`src/rtl/gnrl_dconv_acq_ctrl.sv`:
```
// rtl/gnrl_dconv_acq_ctrl.sv - NMR DDC acquisition sequencer: dead-time, echo windows, I/Q write alignment.
// Define GNRL_DCONV_DCCAL_EN to measure the ADC DC level on start instead of using dcval_manual.
module gnrl_dconv_acq_ctrl #(
    parameter int ADC_PHYS_WIDTH = 14,
    parameter int CNT_WIDTH      = 24,
    parameter int ECHO_WIDTH     = 16,
    parameter int DCAVG_LOG2     = 8,
    parameter int DCONV_LAT      = 2
) (
    input  logic                          CLK,
    input  logic                          RESET,
    input  logic                          start,
    input  logic                          abort,
    input  logic [CNT_WIDTH-1:0]          init_delay,
    input  logic [CNT_WIDTH-1:0]          echo_len,
    input  logic [CNT_WIDTH-1:0]          echo_gap,
    input  logic [ECHO_WIDTH-1:0]         echo_cnt,
    input  logic [ADC_PHYS_WIDTH:0]       dcval_manual,
    input  logic [ADC_PHYS_WIDTH-1:0]     adc_data_in,
    output logic                          conv_en,
    output logic [ADC_PHYS_WIDTH:0]       adc_dcval_subtractor,
    input  logic [ADC_PHYS_WIDTH:0]       data_i,
    input  logic [ADC_PHYS_WIDTH:0]       data_q,
    output logic                          wr_en,
    output logic [2*ADC_PHYS_WIDTH+1:0]   wr_data,
    input  logic                          wr_full,
    output logic                          busy,
    output logic                          done,
    output logic                          overflow
);

    typedef enum logic [2:0] {S_IDLE, S_DCCAL, S_DELAY, S_ACQ, S_GAP, S_FLUSH} state_t;

    state_t                        r_state;
    logic [CNT_WIDTH-1:0]          r_cnt;
    logic [CNT_WIDTH-1:0]          r_len;
    logic [CNT_WIDTH-1:0]          r_gap;
    logic [ECHO_WIDTH-1:0]         r_echo;
    logic                          r_conv_en;
    logic [DCONV_LAT-1:0]          r_pipe;
    logic [2*ADC_PHYS_WIDTH+1:0]   r_wr_data;
    logic [ADC_PHYS_WIDTH:0]       r_dcval;
    logic                          r_busy;
    logic                          r_done;
    logic                          r_overflow;

    logic [DCONV_LAT:0]            w_pipe_in;
    logic [CNT_WIDTH-1:0]          w_len_m1;

    // w_pipe_in[DCONV_LAT-1] is the next wr_en, w_pipe_in[DCONV_LAT] the current one
    assign w_pipe_in = {r_pipe, r_conv_en};
    assign w_len_m1  = (r_len == '0) ? '0 : r_len - CNT_WIDTH'(1);

`ifdef GNRL_DCONV_DCCAL_EN
    localparam int ACC_W = ADC_PHYS_WIDTH + DCAVG_LOG2;
    logic [ACC_W-1:0]     r_acc;
    logic [CNT_WIDTH-1:0] r_delay;
    logic [ACC_W-1:0]     w_acc_next;
    logic [ADC_PHYS_WIDTH:0] w_unused_manual;
    assign w_acc_next      = r_acc + ACC_W'(adc_data_in);
    assign w_unused_manual = dcval_manual;
`else
    logic [ADC_PHYS_WIDTH-1:0] w_unused_adc;
    logic [DCAVG_LOG2-1:0]     w_unused_cal;
    assign w_unused_adc = adc_data_in;
    assign w_unused_cal = '0;
`endif

    always_ff @(posedge CLK or posedge RESET) begin
        if (RESET) begin
            r_state    <= S_IDLE;
            r_cnt      <= '0;
            r_len      <= '0;
            r_gap      <= '0;
            r_echo     <= '0;
            r_conv_en  <= 1'b0;
            r_pipe     <= '0;
            r_wr_data  <= '0;
            r_dcval    <= '0;
            r_busy     <= 1'b0;
            r_done     <= 1'b0;
            r_overflow <= 1'b0;
`ifdef GNRL_DCONV_DCCAL_EN
            r_acc      <= '0;
            r_delay    <= '0;
`endif
        end else begin
            r_done <= 1'b0;
            r_pipe <= w_pipe_in[DCONV_LAT-1:0];
            if (w_pipe_in[DCONV_LAT-1]) r_wr_data <= {data_i, data_q};
            if (w_pipe_in[DCONV_LAT] && wr_full) r_overflow <= 1'b1;

            case (r_state)
                S_IDLE: begin
                    if (start && !abort) begin
                        r_len      <= echo_len;
                        r_gap      <= echo_gap;
                        r_echo     <= echo_cnt;
                        r_overflow <= 1'b0;
                        r_busy     <= 1'b1;
`ifdef GNRL_DCONV_DCCAL_EN
                        r_delay    <= init_delay;
                        r_acc      <= '0;
                        r_cnt      <= CNT_WIDTH'((2 ** DCAVG_LOG2) - 1);
                        r_state    <= S_DCCAL;
`else
                        r_dcval    <= dcval_manual;
                        r_cnt      <= init_delay;
                        r_state    <= S_DELAY;
`endif
                    end
                end
`ifdef GNRL_DCONV_DCCAL_EN
                S_DCCAL: begin
                    r_acc <= w_acc_next;
                    if (r_cnt == '0) begin
                        r_dcval <= {1'b0, w_acc_next[ACC_W-1:DCAVG_LOG2]};
                        r_cnt   <= r_delay;
                        r_state <= S_DELAY;
                    end else begin
                        r_cnt <= r_cnt - CNT_WIDTH'(1);
                    end
                end
`endif
                S_DELAY: begin
                    if (r_cnt != '0) begin
                        r_cnt <= r_cnt - CNT_WIDTH'(1);
                    end else if (r_echo == '0) begin
                        r_cnt   <= CNT_WIDTH'(DCONV_LAT - 1);
                        r_state <= S_FLUSH;
                    end else begin
                        r_conv_en <= (r_len != '0);
                        r_cnt     <= w_len_m1;
                        r_state   <= S_ACQ;
                    end
                end
                S_ACQ: begin
                    if (r_cnt != '0) begin
                        r_cnt <= r_cnt - CNT_WIDTH'(1);
                    end else begin
                        r_echo <= r_echo - ECHO_WIDTH'(1);
                        if (r_echo > ECHO_WIDTH'(1)) begin
                            if (r_gap == '0) begin
                                // back-to-back windows keep conv_en high across the boundary
                                r_conv_en <= (r_len != '0);
                                r_cnt     <= w_len_m1;
                            end else begin
                                r_conv_en <= 1'b0;
                                r_cnt     <= r_gap - CNT_WIDTH'(1);
                                r_state   <= S_GAP;
                            end
                        end else begin
                            r_conv_en <= 1'b0;
                            r_cnt     <= CNT_WIDTH'(DCONV_LAT - 1);
                            r_state   <= S_FLUSH;
                        end
                    end
                end
                S_GAP: begin
                    if (r_cnt != '0) begin
                        r_cnt <= r_cnt - CNT_WIDTH'(1);
                    end else begin
                        r_conv_en <= (r_len != '0);
                        r_cnt     <= w_len_m1;
                        r_state   <= S_ACQ;
                    end
                end
                S_FLUSH: begin
                    if (r_cnt != '0) begin
                        r_cnt <= r_cnt - CNT_WIDTH'(1);
                    end else begin
                        r_done  <= 1'b1;
                        r_busy  <= 1'b0;
                        r_state <= S_IDLE;
                    end
                end
                default: r_state <= S_IDLE;
            endcase

            if (abort && r_state != S_IDLE) begin
                r_state   <= S_IDLE;
                r_conv_en <= 1'b0;
                r_pipe    <= '0;
                r_busy    <= 1'b0;
                r_done    <= 1'b0;
            end
        end
    end

    assign conv_en              = r_conv_en;
    assign wr_en                = r_pipe[DCONV_LAT-1];
    assign wr_data              = r_wr_data;
    assign adc_dcval_subtractor = r_dcval;
    assign busy                 = r_busy;
    assign done                 = r_done;
    assign overflow             = r_overflow;

endmodule

```
`config.mk`:
```
export PLATFORM = asap7
export DESIGN_NAME = gnrl_dconv_acq_ctrl
export DESIGN_NICKNAME = d
export VERILOG_FILES = /design/src/rtl/gnrl_dconv_acq_ctrl.sv
export SDC_FILE = /design/constraint.sdc
export NUM_CORES = 1
export LEC_CHECK = 0
export ABC_AREA = 0
export BUFFER_PORTS_ARGS = -buffer_cell BUFx2_ASAP7_75t_R
export CAP_MARGIN = 40
export CORE_AREA = 2.5 2.5 15.7 21.1
export CORNER = TC
export CTS_CLUSTER_SIZE = 24
export DETAILED_ROUTE_END_ITERATION = 6
export DIE_AREA = 0 0 18.2 23.6
export GPL_TIMING_DRIVEN = 1
export PLACE_DENSITY = 0.91
export SYNTH_ARGS = -nofsm -noshare
export SYNTH_HDL_FRONTEND = slang
export SYNTH_SLANG_ARGS = --single-unit
export TNS_END_PERCENT = 50
```
`constraint.sdc`:
```
# times in ps, capacitances in fF
create_clock -name CLK -period 544 [get_ports CLK]
set_input_delay 27.2 -clock CLK [delete_from_list [all_inputs] [get_ports CLK]]
set_output_delay 27.2 -clock CLK [all_outputs]
set_load 1 [all_outputs]
```
Yosys cells after proc, flatten, opt, wreduce, memory -nomap -nowiden
Index checks and enable logic that the tools add are counted.

Div/mod/pow operators: 0. Order comparisons: 1. Reductions and logical operators: 21. Bitwise gates (word level): 0. Muxes and demuxes: 42. Eq/ne operators: 14. Add/subtract/negate cells: 4. Shifts and indexed selects: 0. Multipliers: 0.

Operators with widths (number): 2-to-1 mux 24 bit (9); one-hot mux 24 bit (5 select lines) (1); subtractor 24 x 1 -> 24 bit, second input constant (3); logical NOT 24 bit (2); nonzero test 24 bit (2); 2-to-1 mux 16 bit (2); one-hot mux 16 bit (2 select lines) (1); 2-to-1 mux 3 bit (9); inequality test 3 bit, second input constant (6); greater-than comparator 16 x 1 -> 1 bit, second input constant (1); logical NOT 16 bit (1); 2-to-1 mux 1 bit (16); subtractor 16 x 1 -> 16 bit, second input constant (1); one-hot mux 3 bit (5 select lines) (1); AND reduction 3 bit (3); equality test 3 x 2 -> 1 bit, second input constant (2); equality test 3 bit, second input constant (2); inequality test 2 bit, second input constant (3); AND reduction 6 bit (1); nonzero test 3 bit (2); AND reduction 5 bit (1); nonzero test 5 bit (1); inequality test 4 bit, second input constant (1); nonzero test 4 bit (1); other kinds (8) (10).

Register bits: 142. Input port bits: 152. Output and inout port bits: 50. Bits in read-only memories: 0. Memories kept: 0. Latch bits: 0. Bits in writable memories: 0.

Depth between registers and ports, before layout
Gate-level depths: netlist of run 1.

Depth in word-level cells: 6. Gate-level depth with buffers: 10.

Worst setup path after synthesis of run 1
OpenSTA, ideal clock, no wires.

Path kind: reg2reg. Start: reg r_cnt[3]. End: reg r_state[0]. Buffers on the path: 1. Cell stages (with the launch flop): 9. Slack: 197.4 ps. Data arrival time: 319.4 ps. Path through: DFFASRHQNx1 -> AND5x2 -> AND4x2 -> BUFx3 -> NAND3x1 -> AO22x1 -> AO32x1 -> OA21x2 -> OAI22x1.

Longest elaborated chain between the ends: 3. Elaborated cells on any way between the ends: 6. Those cells by class: eq/ne (4); reduce/logical (2).

Ends and longest elaborated chain: from (decl) (line 35) `logic [CNT_WIDTH-1:0] r_cnt;`; from (signal assigned) (line 108) `r_cnt <= init_delay;`; from (signal assigned) (line 127) `r_cnt <= r_cnt - CNT_WIDTH'(1);`; from (signal assigned) (line 129) `r_cnt <= CNT_WIDTH'(DCONV_LAT - 1);`; nonzero test 24 bit *; inequality test 3 bit (no source line); AND reduction 6 bit (no source line) *; to (signal assigned) (line 130) `r_state <= S_FLUSH;`; to (signal assigned) (line 165) `r_state <= S_ACQ;`; to (signal assigned) (line 174) `r_state <= S_IDLE;`; to (decl) (line 34) `state_t r_state;`.

Every way passes the cells marked *; elsewhere a longest branch is shown, timed or not. A chain may end at the register's enable or synchronous reset.

Worst setup path in the final report of run 1
Start: reg r_state[2]. End: reg r_state[0].

Longest elaborated chain between the ends: 4. Elaborated cells on any way between the ends: 16. Those cells by class: eq/ne (10); mux (2); reduce/logical (4).

Ends and longest elaborated chain: from (signal assigned) (line 71) `r_state <= S_IDLE;`; from (signal assigned) (line 109) `r_state <= S_DELAY;`; from (signal assigned) (line 130); nonzero test 3 bit (line 180) `if (abort && r_state != S_IDLE) begin`; logical AND 1 bit (line 180); inequality test 4 bit (no source line) or inequality test 3 bit (tied branches); AND reduction 6 bit (no source line).

Parallel ways exist; a longest one is shown, timed or not.

==> results of run 1 <==
-- final timing paths --
kind                                   startpoint                      end  cells past startpoint
max reg2reg                r_state[2]$_DFFE_PP0P_   r_state[0]$_DFFE_PP0P_                      9
min                                         RESET  wr_data[15]$_DFFE_PP0P_                      3
min reg2reg                r_echo[15]$_DFFE_PP0P_   r_echo[15]$_DFFE_PP0P_                      1
min in group CLK                    init_delay[7]     r_cnt[7]$_DFFE_PP0P_                      5
max                        r_state[2]$_DFFE_PP0P_   r_state[0]$_DFFE_PP0P_                      9
max in group asynchronous                   RESET         busy$_DFFE_PP0P_                      4
-- worst reg2reg max path, delay by kind of cell (launching register included) --
family | cells | stage delay [ps]
AOI/OAI and AO/OA | 4 | 124
DFF | 1 | 97
buffers and inverters | 3 | 128
and+or+nand+nor | 2 | 87
-- area by class of cell --
class,instances,area (µm²)
clock inverters,10,1.17
inverters,80,3.57
fillers,989,55.4
well taps,136,3.97
multi-input cells,691,73.1
clock buffers,22,3.99
flip-flops and latches,142,53.8
tie cells,142,6.21
repair buffers,538,39.7
-- power by group --
| group | switching, mW | leakage [nW] | internal (mW) | total, mW |
|---|---|---|---|---|
| combinational | 0.500 | 104 | 0.651 | 1.15 |
| sequential | 0.201 | 26.4 | 0.545 | 0.747 |
| clock | 0.132 | 7.01 | 0.159 | 0.291 |
-- stage by stage --
step | total power, mW | area [µm²]
floorplan | 1.56 | 141
detailed placement | 1.70 | 155
CTS | 2.13 | 181
global route | 2.25 | 186
global placement | 1.69 | 155
finish | 2.19 | 186
-- routing by layer --
metal	global-route usage (%)	wire length, µm
M7	0.339	14
M6	0.0145	0
M5	3.68	218
M4	4.01	535
M3	24.4	2200
M2	20.5	1140
-- layout by cell type (no fill, tap or decap), types with 2 or more instances in the layout --
cell type | synthesis | final
OAI22x1 | 8 | 8
AO21x1 | 61 | 61
DFFASRHQNx1 | 142 | 142
AND4x1 | 31 | 31
OR2x2 | 8 | 8
NOR2x1 | 10 | 10
OAI21x1 | 15 | 15
NAND3x1 | 3 | 3
BUFx10 | 0 | 19
AND5x2 | 3 | 3
OA22x2 | 4 | 4
AND3x1 | 64 | 64
AND5x1 | 8 | 8
AO221x1 | 7 | 7
TIEHIx1 | 1 | 142
AOI21x1 | 18 | 18
AO22x1 | 7 | 7
XNOR2x2 | 51 | 51
AOI211x1 | 2 | 2
OR4x1 | 3 | 3
AO32x1 | 14 | 14
XOR2x2 | 5 | 5
AOI22x1 | 12 | 12
INVx5 | 0 | 2
OA21x2 | 130 | 130
NAND2x1 | 126 | 126
BUFx2 | 35 | 533
INVx1 | 79 | 78
AND2x2 | 49 | 49
OA211x2 | 18 | 18
AND3x4 | 2 | 2
INVx4 | 0 | 7
OR3x1 | 18 | 18
BUFx3 | 10 | 6
AND4x2 | 5 | 5
-- sequential cells by signal, indices dropped and copies added (netlist names) --
signal and cells:
adc_dcval_subtractor 15, busy 1, conv_en 1, done 1, overflow 1, r_cnt 24, r_echo 16, r_gap 24
r_len 24, r_pipe 2, r_state 3, wr_data 30
-- what timing repair did --
item	in CTS	in global routing
endpoints found under the hold margin	169	58
setup buffers	0	0
hold buffers	286	57
resized for setup	0	0
-- logic make-up (layout without fill, tap and decap cells) --
logic type | Yosys count | after routing | share of synthesized area, %
and+or+nand+nor | 335 | 335 | 23.3
AOI/OAI and AO/OA | 300 | 300 | 24.1
DFF | 142 | 142 | 39.8
buffers and inverters | 134 | 650 | 6.09
xor gates and xnor gates | 56 | 56 | 6.64
other | 1 | 142 | 0.0323
==> run_results.csv, run 1 <==
group,metric,value,unit
run_status,status,"finished with violations",
run_status,failed_checks,"hold timing, slew limit",
drt,drt_wl_total,4.10,mm
sta,setup_tns,0,ps
sta,slew_headroom,-13.8,%
floorplan,die-area,430,µm²
worst_setup_path,critical_path_buf_inv_count,3,
placement,place_hpwl,2.66,mm
sta,rsz0062_at_grt,"false",
cells_and_area,syn_to_final_growth,37.2,%
synthesis,synthArstFlopShare,100,%
floorplan,die_y,23.6,µm
sta,hold_ws,-17.1,ps
sta,worstMarginPinSlew,364,ps
worst_setup_path,critical_path_peak_fanout,30,
sta,min_period_over_period,83.6,%
power_and_ir_drop,p_leak,137,nW
synthesis,synthesis.instances,968,
run,cap_violations,0,
drt,routedWlPerCell,2.33,µm
drt,drc_errors,0,
worst_setup_path,crit_type,"flip-flop to flip-flop",
synthesis,synth_area_leader_cell,"DFFASRHQNx1",
clocking,cts_tree,"done",
synthesis,synth_most_common_cell,"DFFASRHQNx1",
synthesis,syn_area,135,µm²
power_and_ir_drop,power_density,11800,nW/µm²
clocking,clk_pin_slew_worst_paths,16,ps
synthesis,yosysSeqAreaShare,39.8,%
grt,gr-total-overflow,0,
placement,port_buffers,187,
grt,grt_pass1_wl,5.98,mm
synthesis,yosys_warnings,1,
clocking,clk_path_buf_depth,2,
cells_and_area,drive_gt1_share,52.6,%
placement,place_ws,118,ps
drt,vias_per_cell,6.97,
worst_setup_path,required,609,ps
cells_and_area,fin_util,77.0,%
clocking,cts_buffers,17,
worst_setup_path,cpPeakStageDelay,97,ps
grt,grt_util_all_layers,10.9,%
synthesis,synthTopCellsByCount,"142 x DFFASRHQNx1, 130 x OA21x2, 126 x NAND2x1",
synthesis,syn_area_per_cell,0.140,µm²
worst_setup_path,cp-end-kind,"flip-flop",
floorplan,die_x,18.2,µm
grt,grt_pass1_vias,11000,
worst_setup_path,cp-start-kind,"flip-flop",
cells_and_area,diodes,0,
floorplan,coreArea,241,µm²
sta,fmax,2200,MHz
worst_setup_path,rrSetupSlack,89,ps
synthesis,synth.top_cell.area_share,39.8,%
worst_setup_path,worstPathCellList,"INVx1, OR3x1, BUFx3, NOR2x1, AO22x1, AO32x1, OA21x2, OAI22x1, BUFx2",
sta,fin_ws,89.1,ps
clocking,clock_latency,87,ps
synthesis,synth_flop_cell,"DFFASRHQNx1",
clocking,cts-root-buf,"BUFx4",
drt,dr.pass1.iters,4,
synthesis,synth_cell_types,45,
sta,period_minus_slack,455,ps
clocking,cts.sinks,142,
drt,drt_iter0_markers,335,
worst_setup_path,critPathTopFamily,"buffers and inverters",
synthesis,synthTopCellsByArea,"DFFASRHQNx1 40%, OA21x2 9.8%, NAND2x1 8.2%",
min_path,holdCritPathClass,"primary input to async pin",
sta,skew,6.62,ps
floorplan,rows,68,
clocking,htree_levels,4,
grt,grt_max_degree,130,
power_and_ir_drop,vdd_drop_max,0.00460,V
placement,dp_cells,1385,
synthesis,ys_seq_elements,142,
worst_setup_path,critPathArrivalTime,520,ps
cells_and_area,nets,1764,
sta,setup_viol,0,
sta,slew_violations,46,
worst_setup_path,cp_slowest_cell,"DFFASRHQNx1",
sta,final_hold_viol_count,17,
placement,gp_congestion,0.663,
floorplan,ioPinCount,202,
floorplan,start_util,56.1,%
cells_and_area,finalNonFillerCells,1761,
drt,ant_nets,0,
drt,routed-via-count,12300,
No activity file was read; power rests on OpenSTA's default activity.
==> run 2: changes to the inputs <==
Clock period 544 ps to 473 ps, I/O delays scaled along.
==> run 2 against run 1 <==
Net effect:
- the flow now finishes without violations
- count of clock-buffer cells in the layout increased by 1
- global-route usage increased by 0.099 points
- setup slack got worse by 28 ps
- sequential power increased by 14%
- clock skew increased by 0.68 ps
- cell count increased by 0.97%
- core utilization increased by 0.76 points
- critical path type unchanged
- critical endpoint is now r_len[7]$_DFFE_PP0P_
- highest routed layer is now M6
==> run_results.csv, run 2 (same netlist as run 1, synthesis figures left out) <==
group,metric,value,unit
run_status,status,"complete, no violations",
sta,slew_headroom,9.71,%
grt,grt_util_all_layers,11.0,%
worst_setup_path,crit_type,"flip-flop to flip-flop",
worst_setup_path,critical_path_peak_fanout,100,
clocking,cts_resized,0,
cells_and_area,largest_register_ffs,30,
floorplan,rows,68,
placement,place_ws,85.9,ps
sta,worstMarginPinSlew,289,ps
cells_and_area,syn_to_final_growth,38.6,%
sta,slew_violations,0,
sta,setup_viol,0,
worst_setup_path,cp-start-kind,"flip-flop",
cells_and_area,multi_input_area,73.1,µm²
grt,grt_max_degree,101,
floorplan,start_util,56.1,%
power_and_ir_drop,p_leak,139,nW
floorplan,die_y,23.6,µm
drt,drt_iter0_markers,450,
drt,vias_per_cell,7.13,
worst_setup_path,rr_worst_depth,7,
clocking,htree_levels,4,
cells_and_area,diodes,0,
cells_and_area,regArea,53.8,µm²
grt,grt_pass1_vias,11300,
drt,drc_errors,0,
worst_setup_path,critPathArrivalTime,480,ps
worst_setup_path,cp-end-kind,"flip-flop",
power_and_ir_drop,power_density,13700,nW/µm²
floorplan,coreArea,241,µm²
placement,place_hpwl,2.72,mm
drt,routedWlPerCell,2.35,µm
worst_setup_path,rrSetupSlack,61,ps
run,cap_violations,0,
grt,gr-total-overflow,0,
power_and_ir_drop,p_total,2.56,mW
placement,port_buffers,187,
worst_setup_path,required,541,ps
sta,min_period_over_period,87.1,%
clocking,cts_tree,"done",
sta,skew,7.31,ps
clocking,clk_pin_slew_worst_paths,17,ps
floorplan,die-area,430,µm²
grt,grt_pass1_wl,6.05,mm
drt,dr.pass1.iters,4,
clocking,clk_path_buf_depth,2,
sta,hold_ws,0.0981,ps
cells_and_area,layout_common_cells,"539 x BUFx2, 142 x DFFASRHQNx1, 142 x TIEHIx1",
clocking,clock_latency,87,ps
sta,setup_tns,0,ps
floorplan,ioPinCount,202,
cells_and_area,nFillCells,989,
sta,final_hold_viol_count,0,
min_path,holdCritPathClass,"primary input to async pin",
sta,rsz0062_at_grt,"false",
drt,routed-via-count,12700,
drt,drt_wl_total,4.18,mm
clocking,cts_buffers,17,
power_and_ir_drop,vdd_drop_max,0.00446,V
floorplan,die_x,18.2,µm
drt,ant_nets,0,
cells_and_area,layout_commonest_cell,"BUFx2",
cells_and_area,drive_gt1_share,53.0,%
sta,fmax,2430,MHz
clocking,cts-root-buf,"BUFx4",
placement,gp_congestion,0.654,
sta,period_minus_slack,412,ps
clocking,cts.sinks,142,
cells_and_area,nets,1781,
sta,fin_ws,61.2,ps
## run 2: power by group
part	internal [mW]	switching (mW)
clock network	0.207	0.154
logic	0.759	0.588
registers	0.627	0.227
## run 2: metrics by stage
step                      cells  util, %  cell area [µm²]
after global routing       1778     77.8              187
after floorplan            1109        -              141
after CTS                  1711     75.6              182
after detailed placement   1393     64.7              156
final                      1778     77.8              187
after global placement     1393     64.7              156
## run 2: worst max-delay path, cell delays in order (launching register included)
cell	delay, ps
DFFASRHQNx1	92
AND2x2	48
NAND2x1	21
OR2x2	38
BUFx6f	38
NAND2x1	40
OA21x2	29
BUFx2	20
## run 2: layout make-up
class / instances / area share, %
clock buffers: 23 / 2.42
flip-flops and latches: 142 / 28.7
tie cells: 142 / 3.31
inverters: 80 / 1.91
multi-input cells: 691 / 39.0
repair buffers: 555 / 21.9
clock inverters: 9 / 0.560
well taps: 136 / 2.12
## run 2: path summary, 6_finish.rpt
kind / from / to
max in group asynchronous: RESET / r_state[0]$_DFFE_PP0P_
min in group CLK: init_delay[14] / r_cnt[14]$_DFFE_PP0P_
min: RESET / wr_data[9]$_DFFE_PP0P_
max: r_state[1]$_DFFE_PP0P_ / r_len[7]$_DFFE_PP0P_
min reg2reg: r_echo[15]$_DFFE_PP0P_ / r_echo[15]$_DFFE_PP0P_
max reg2reg: r_state[1]$_DFFE_PP0P_ / r_len[7]$_DFFE_PP0P_
## run 2: layer usage
metal / vias up / track usage [%] / wire, µm
M1: 4557 / - / -
M2: 6719 / 20.3 / 1120
M3: 1211 / 24.6 / 2220
M4: 187 / 4.07 / 563
M5: 8 / 4.36 / 273
M6: 0 / 0 / 5
M7: - / 0 / 0
## run 2: timing repair
action | 4_1_cts | 5_1_grt
hold buffers | 286 | 66
setup buffers | 0 | 0
endpoints found under the hold margin | 213 | 96
==> run 3: changes to the inputs <==
Clock period 473 ps to 420 ps, I/O delays scaled along.
==> run 3 against run 2 <==
Net effect:
- total power up 13%
- die area stayed put
- hold slack better by 2.7 ps
- critical path depth increased by 1
- register-to-register slack got worse by 39 ps
- critical path type unchanged
==> run_results.csv, run 3 (same netlist as run 1, synthesis figures left out) <==
group,metric,value,unit
clocking,cts_tree,"done",
run_status,status,"complete, no violations",
power_and_ir_drop,vdd_drop_max,0.00472,V
clocking,clk_path_buf_depth,2,
worst_setup_path,worstReg2RegStart,"r_cnt[3]$_DFFE_PP0P_",
power_and_ir_drop,combPwrFrac,54.3,%
sta,fmax,2510,MHz
worst_setup_path,critPathArrivalTime,463,ps
sta,period_minus_slack,398,ps
min_path,holdCritPathClass,"primary input to flip-flop",
cells_and_area,largest_register_ffs,30,
power_and_ir_drop,swShare,38.3,%
grt,grt_util_all_layers,11.2,%
sta,rsz0062_at_grt,"false",
sta,slew_headroom,10.9,%
power_and_ir_drop,pwr-share-clk,13.1,%
worst_setup_path,rrSetupSlack,22,ps
grt,grt_max_degree,109,
power_and_ir_drop,power_density,15400,nW/µm²
worst_setup_path,required,485,ps
floorplan,die-area,430,µm²
floorplan,coreArea,241,µm²
cells_and_area,drive_gt1_share,53.6,%
clocking,clock_latency,88,ps
drt,ant_nets,0,
clocking,cts-root-buf,"BUFx4",
drt,drt_wl_total,4.28,mm
worst_setup_path,r2r_end,"r_cnt[7]$_DFFE_PP0P_",
clocking,cts_setup_buffers,0,
floorplan,ioPinCount,202,
min_path,hold_end,"r_pipe[1]$_DFF_PP0_",
worst_setup_path,cp-start-kind,"flip-flop",
worst_setup_path,cp-end-kind,"flip-flop",
floorplan,start_util,56.1,%
power_and_ir_drop,p_leak,141,nW
cells_and_area,layout_commonest_cell,"BUFx2",
cells_and_area,layout_common_cells,"547 x BUFx2, 142 x DFFASRHQNx1, 142 x TIEHIx1",
drt,vias_per_cell,7.02,
cells_and_area,nFillCells,984,
drt,routed-via-count,12600,
drt,drt_iter0_markers,331,
drt,routedWlPerCell,2.38,µm
drt,dr.pass1.iters,5,
sta,setup_viol,0,
sta,final_hold_viol_count,0,
clocking,ctsHoldBuffers,289,
run,cap_violations,0,
sta,setup_tns,0,ps
cells_and_area,diodes,0,
min_path,whs_path_depth,5,
cells_and_area,nets,1799,
worst_setup_path,crit_type,"flip-flop to flip-flop",
power_and_ir_drop,switchingPower,1.11,mW
cells_and_area,syn_to_final_growth,39.3,%
floorplan,rows,68,
placement,place_hpwl,2.73,mm
floorplan,die_x,18.2,µm
clocking,clk_pin_slew_worst_paths,16,ps
placement,port_buffers,187,
clocking,cts_buffers,17,
clocking,cts.sinks,142,
cells_and_area,fin_util,78.2,%
floorplan,die_y,23.6,µm
placement,gp_congestion,0.681,
grt,grt_pass1_vias,11300,
sta,slew_violations,0,
clocking,htree_levels,4,
worst_setup_path,rr_worst_depth,8,
min_path,hold_start,"abort",
sta,skew,7.66,ps
grt,gr-total-overflow,0,
worst_setup_path,critical_path_peak_fanout,10,
grt,grt_pass1_wl,6.11,mm
power_and_ir_drop,internal_power,1.79,mW
drt,drc_errors,0,
power_and_ir_drop,p_seq_share,32.7,%
sta,worstMarginPinSlew,285,ps
clocking,cts_resized,0,
sta,min_period_over_period,94.7,%
-- run 3: critical path, stage by stage, from the launching register on --
cell	delay [ps]
DFFASRHQNx1	76
AND5x2	61
AND4x1	73
OA211x2	56
AND3x1	30
AO32x1	27
OAI22x1	14
BUFx2	24
OAI21x1	11
-- run 3: routing by layer --
layer / vias to the layer above / part of all wire, % / track usage (%) / wire length [µm]
M1: 4593 / - / - / -
M2: 6636 / 28 / 20.1 / 1180
M3: 1166 / 53 / 25.4 / 2270
M4: 194 / 13 / 4.25 / 562
M5: 9 / 6.0 / 4.14 / 259
M6: 7 / 0.023 / 0 / 1
M7: - / 0.26 / 0.182 / 11
-- run 3: power by group through the flow --
stage | clock, mW | sequential [mW] | combinational, mW
floorplan | 0 | 0.910 | 1.11
global route | 0.390 | 0.955 | 1.62
finish | 0.378 | 0.945 | 1.57
CTS | 0.377 | 0.933 | 1.50
global placement | 0 | 0.935 | 1.29
detailed placement | 0 | 0.941 | 1.31
-- run 3: final cells by class --
class	count	area, µm²	share of cell area [%]
multi-input cells	691	73.1	38.8
flip-flops and latches	142	53.8	28.6
repair buffers	573	42.8	22.7
tie cells	142	6.21	3.30
well taps	136	3.97	2.10
clock buffers	21	3.89	2.07
inverters	80	3.57	1.90
clock inverters	11	1.02	0.542
-- run 3: how the worst max path moves through the flow --
stage / startpoint / endpoint / slack [ps] / cells past startpoint
floorplan: RESET / adc_dcval_subtractor[0]$_DFFE_PP0P_ / 15 / 1
global placement: r_cnt[3]$_DFFE_PP0P_ / r_cnt[6]$_DFFE_PP0P_ / 45 / 8
detailed placement: r_cnt[3]$_DFFE_PP0P_ / r_cnt[6]$_DFFE_PP0P_ / 41 / 8
CTS: r_cnt[3]$_DFFE_PP0P_ / r_cnt[6]$_DFFE_PP0P_ / 35 / 8
global route: r_cnt[3]$_DFFE_PP0P_ / r_cnt[7]$_DFFE_PP0P_ / 19 / 8
finish: r_cnt[3]$_DFFE_PP0P_ / r_cnt[7]$_DFFE_PP0P_ / 22 / 8
-- run 3: stage by stage --
| stage | cell area (µm²) | hold WS (ps) | power, mW | cells | setup WS (ps) |
|---|---|---|---|---|---|
| after floorplan | 141 | 16.7 | 2.02 | 1109 | 14.9 |
| after global placement | 157 | 42.6 | 2.23 | 1405 | 44.8 |
| after detailed placement | 157 | 42.9 | 2.25 | 1405 | 40.6 |
| after CTS | 183 | -42.8 | 2.81 | 1726 | 34.9 |
| after global routing | 188 | 0.828 | 2.97 | 1796 | 19.0 |
| final | 188 | 2.75 | 2.89 | 1796 | 22.3 |
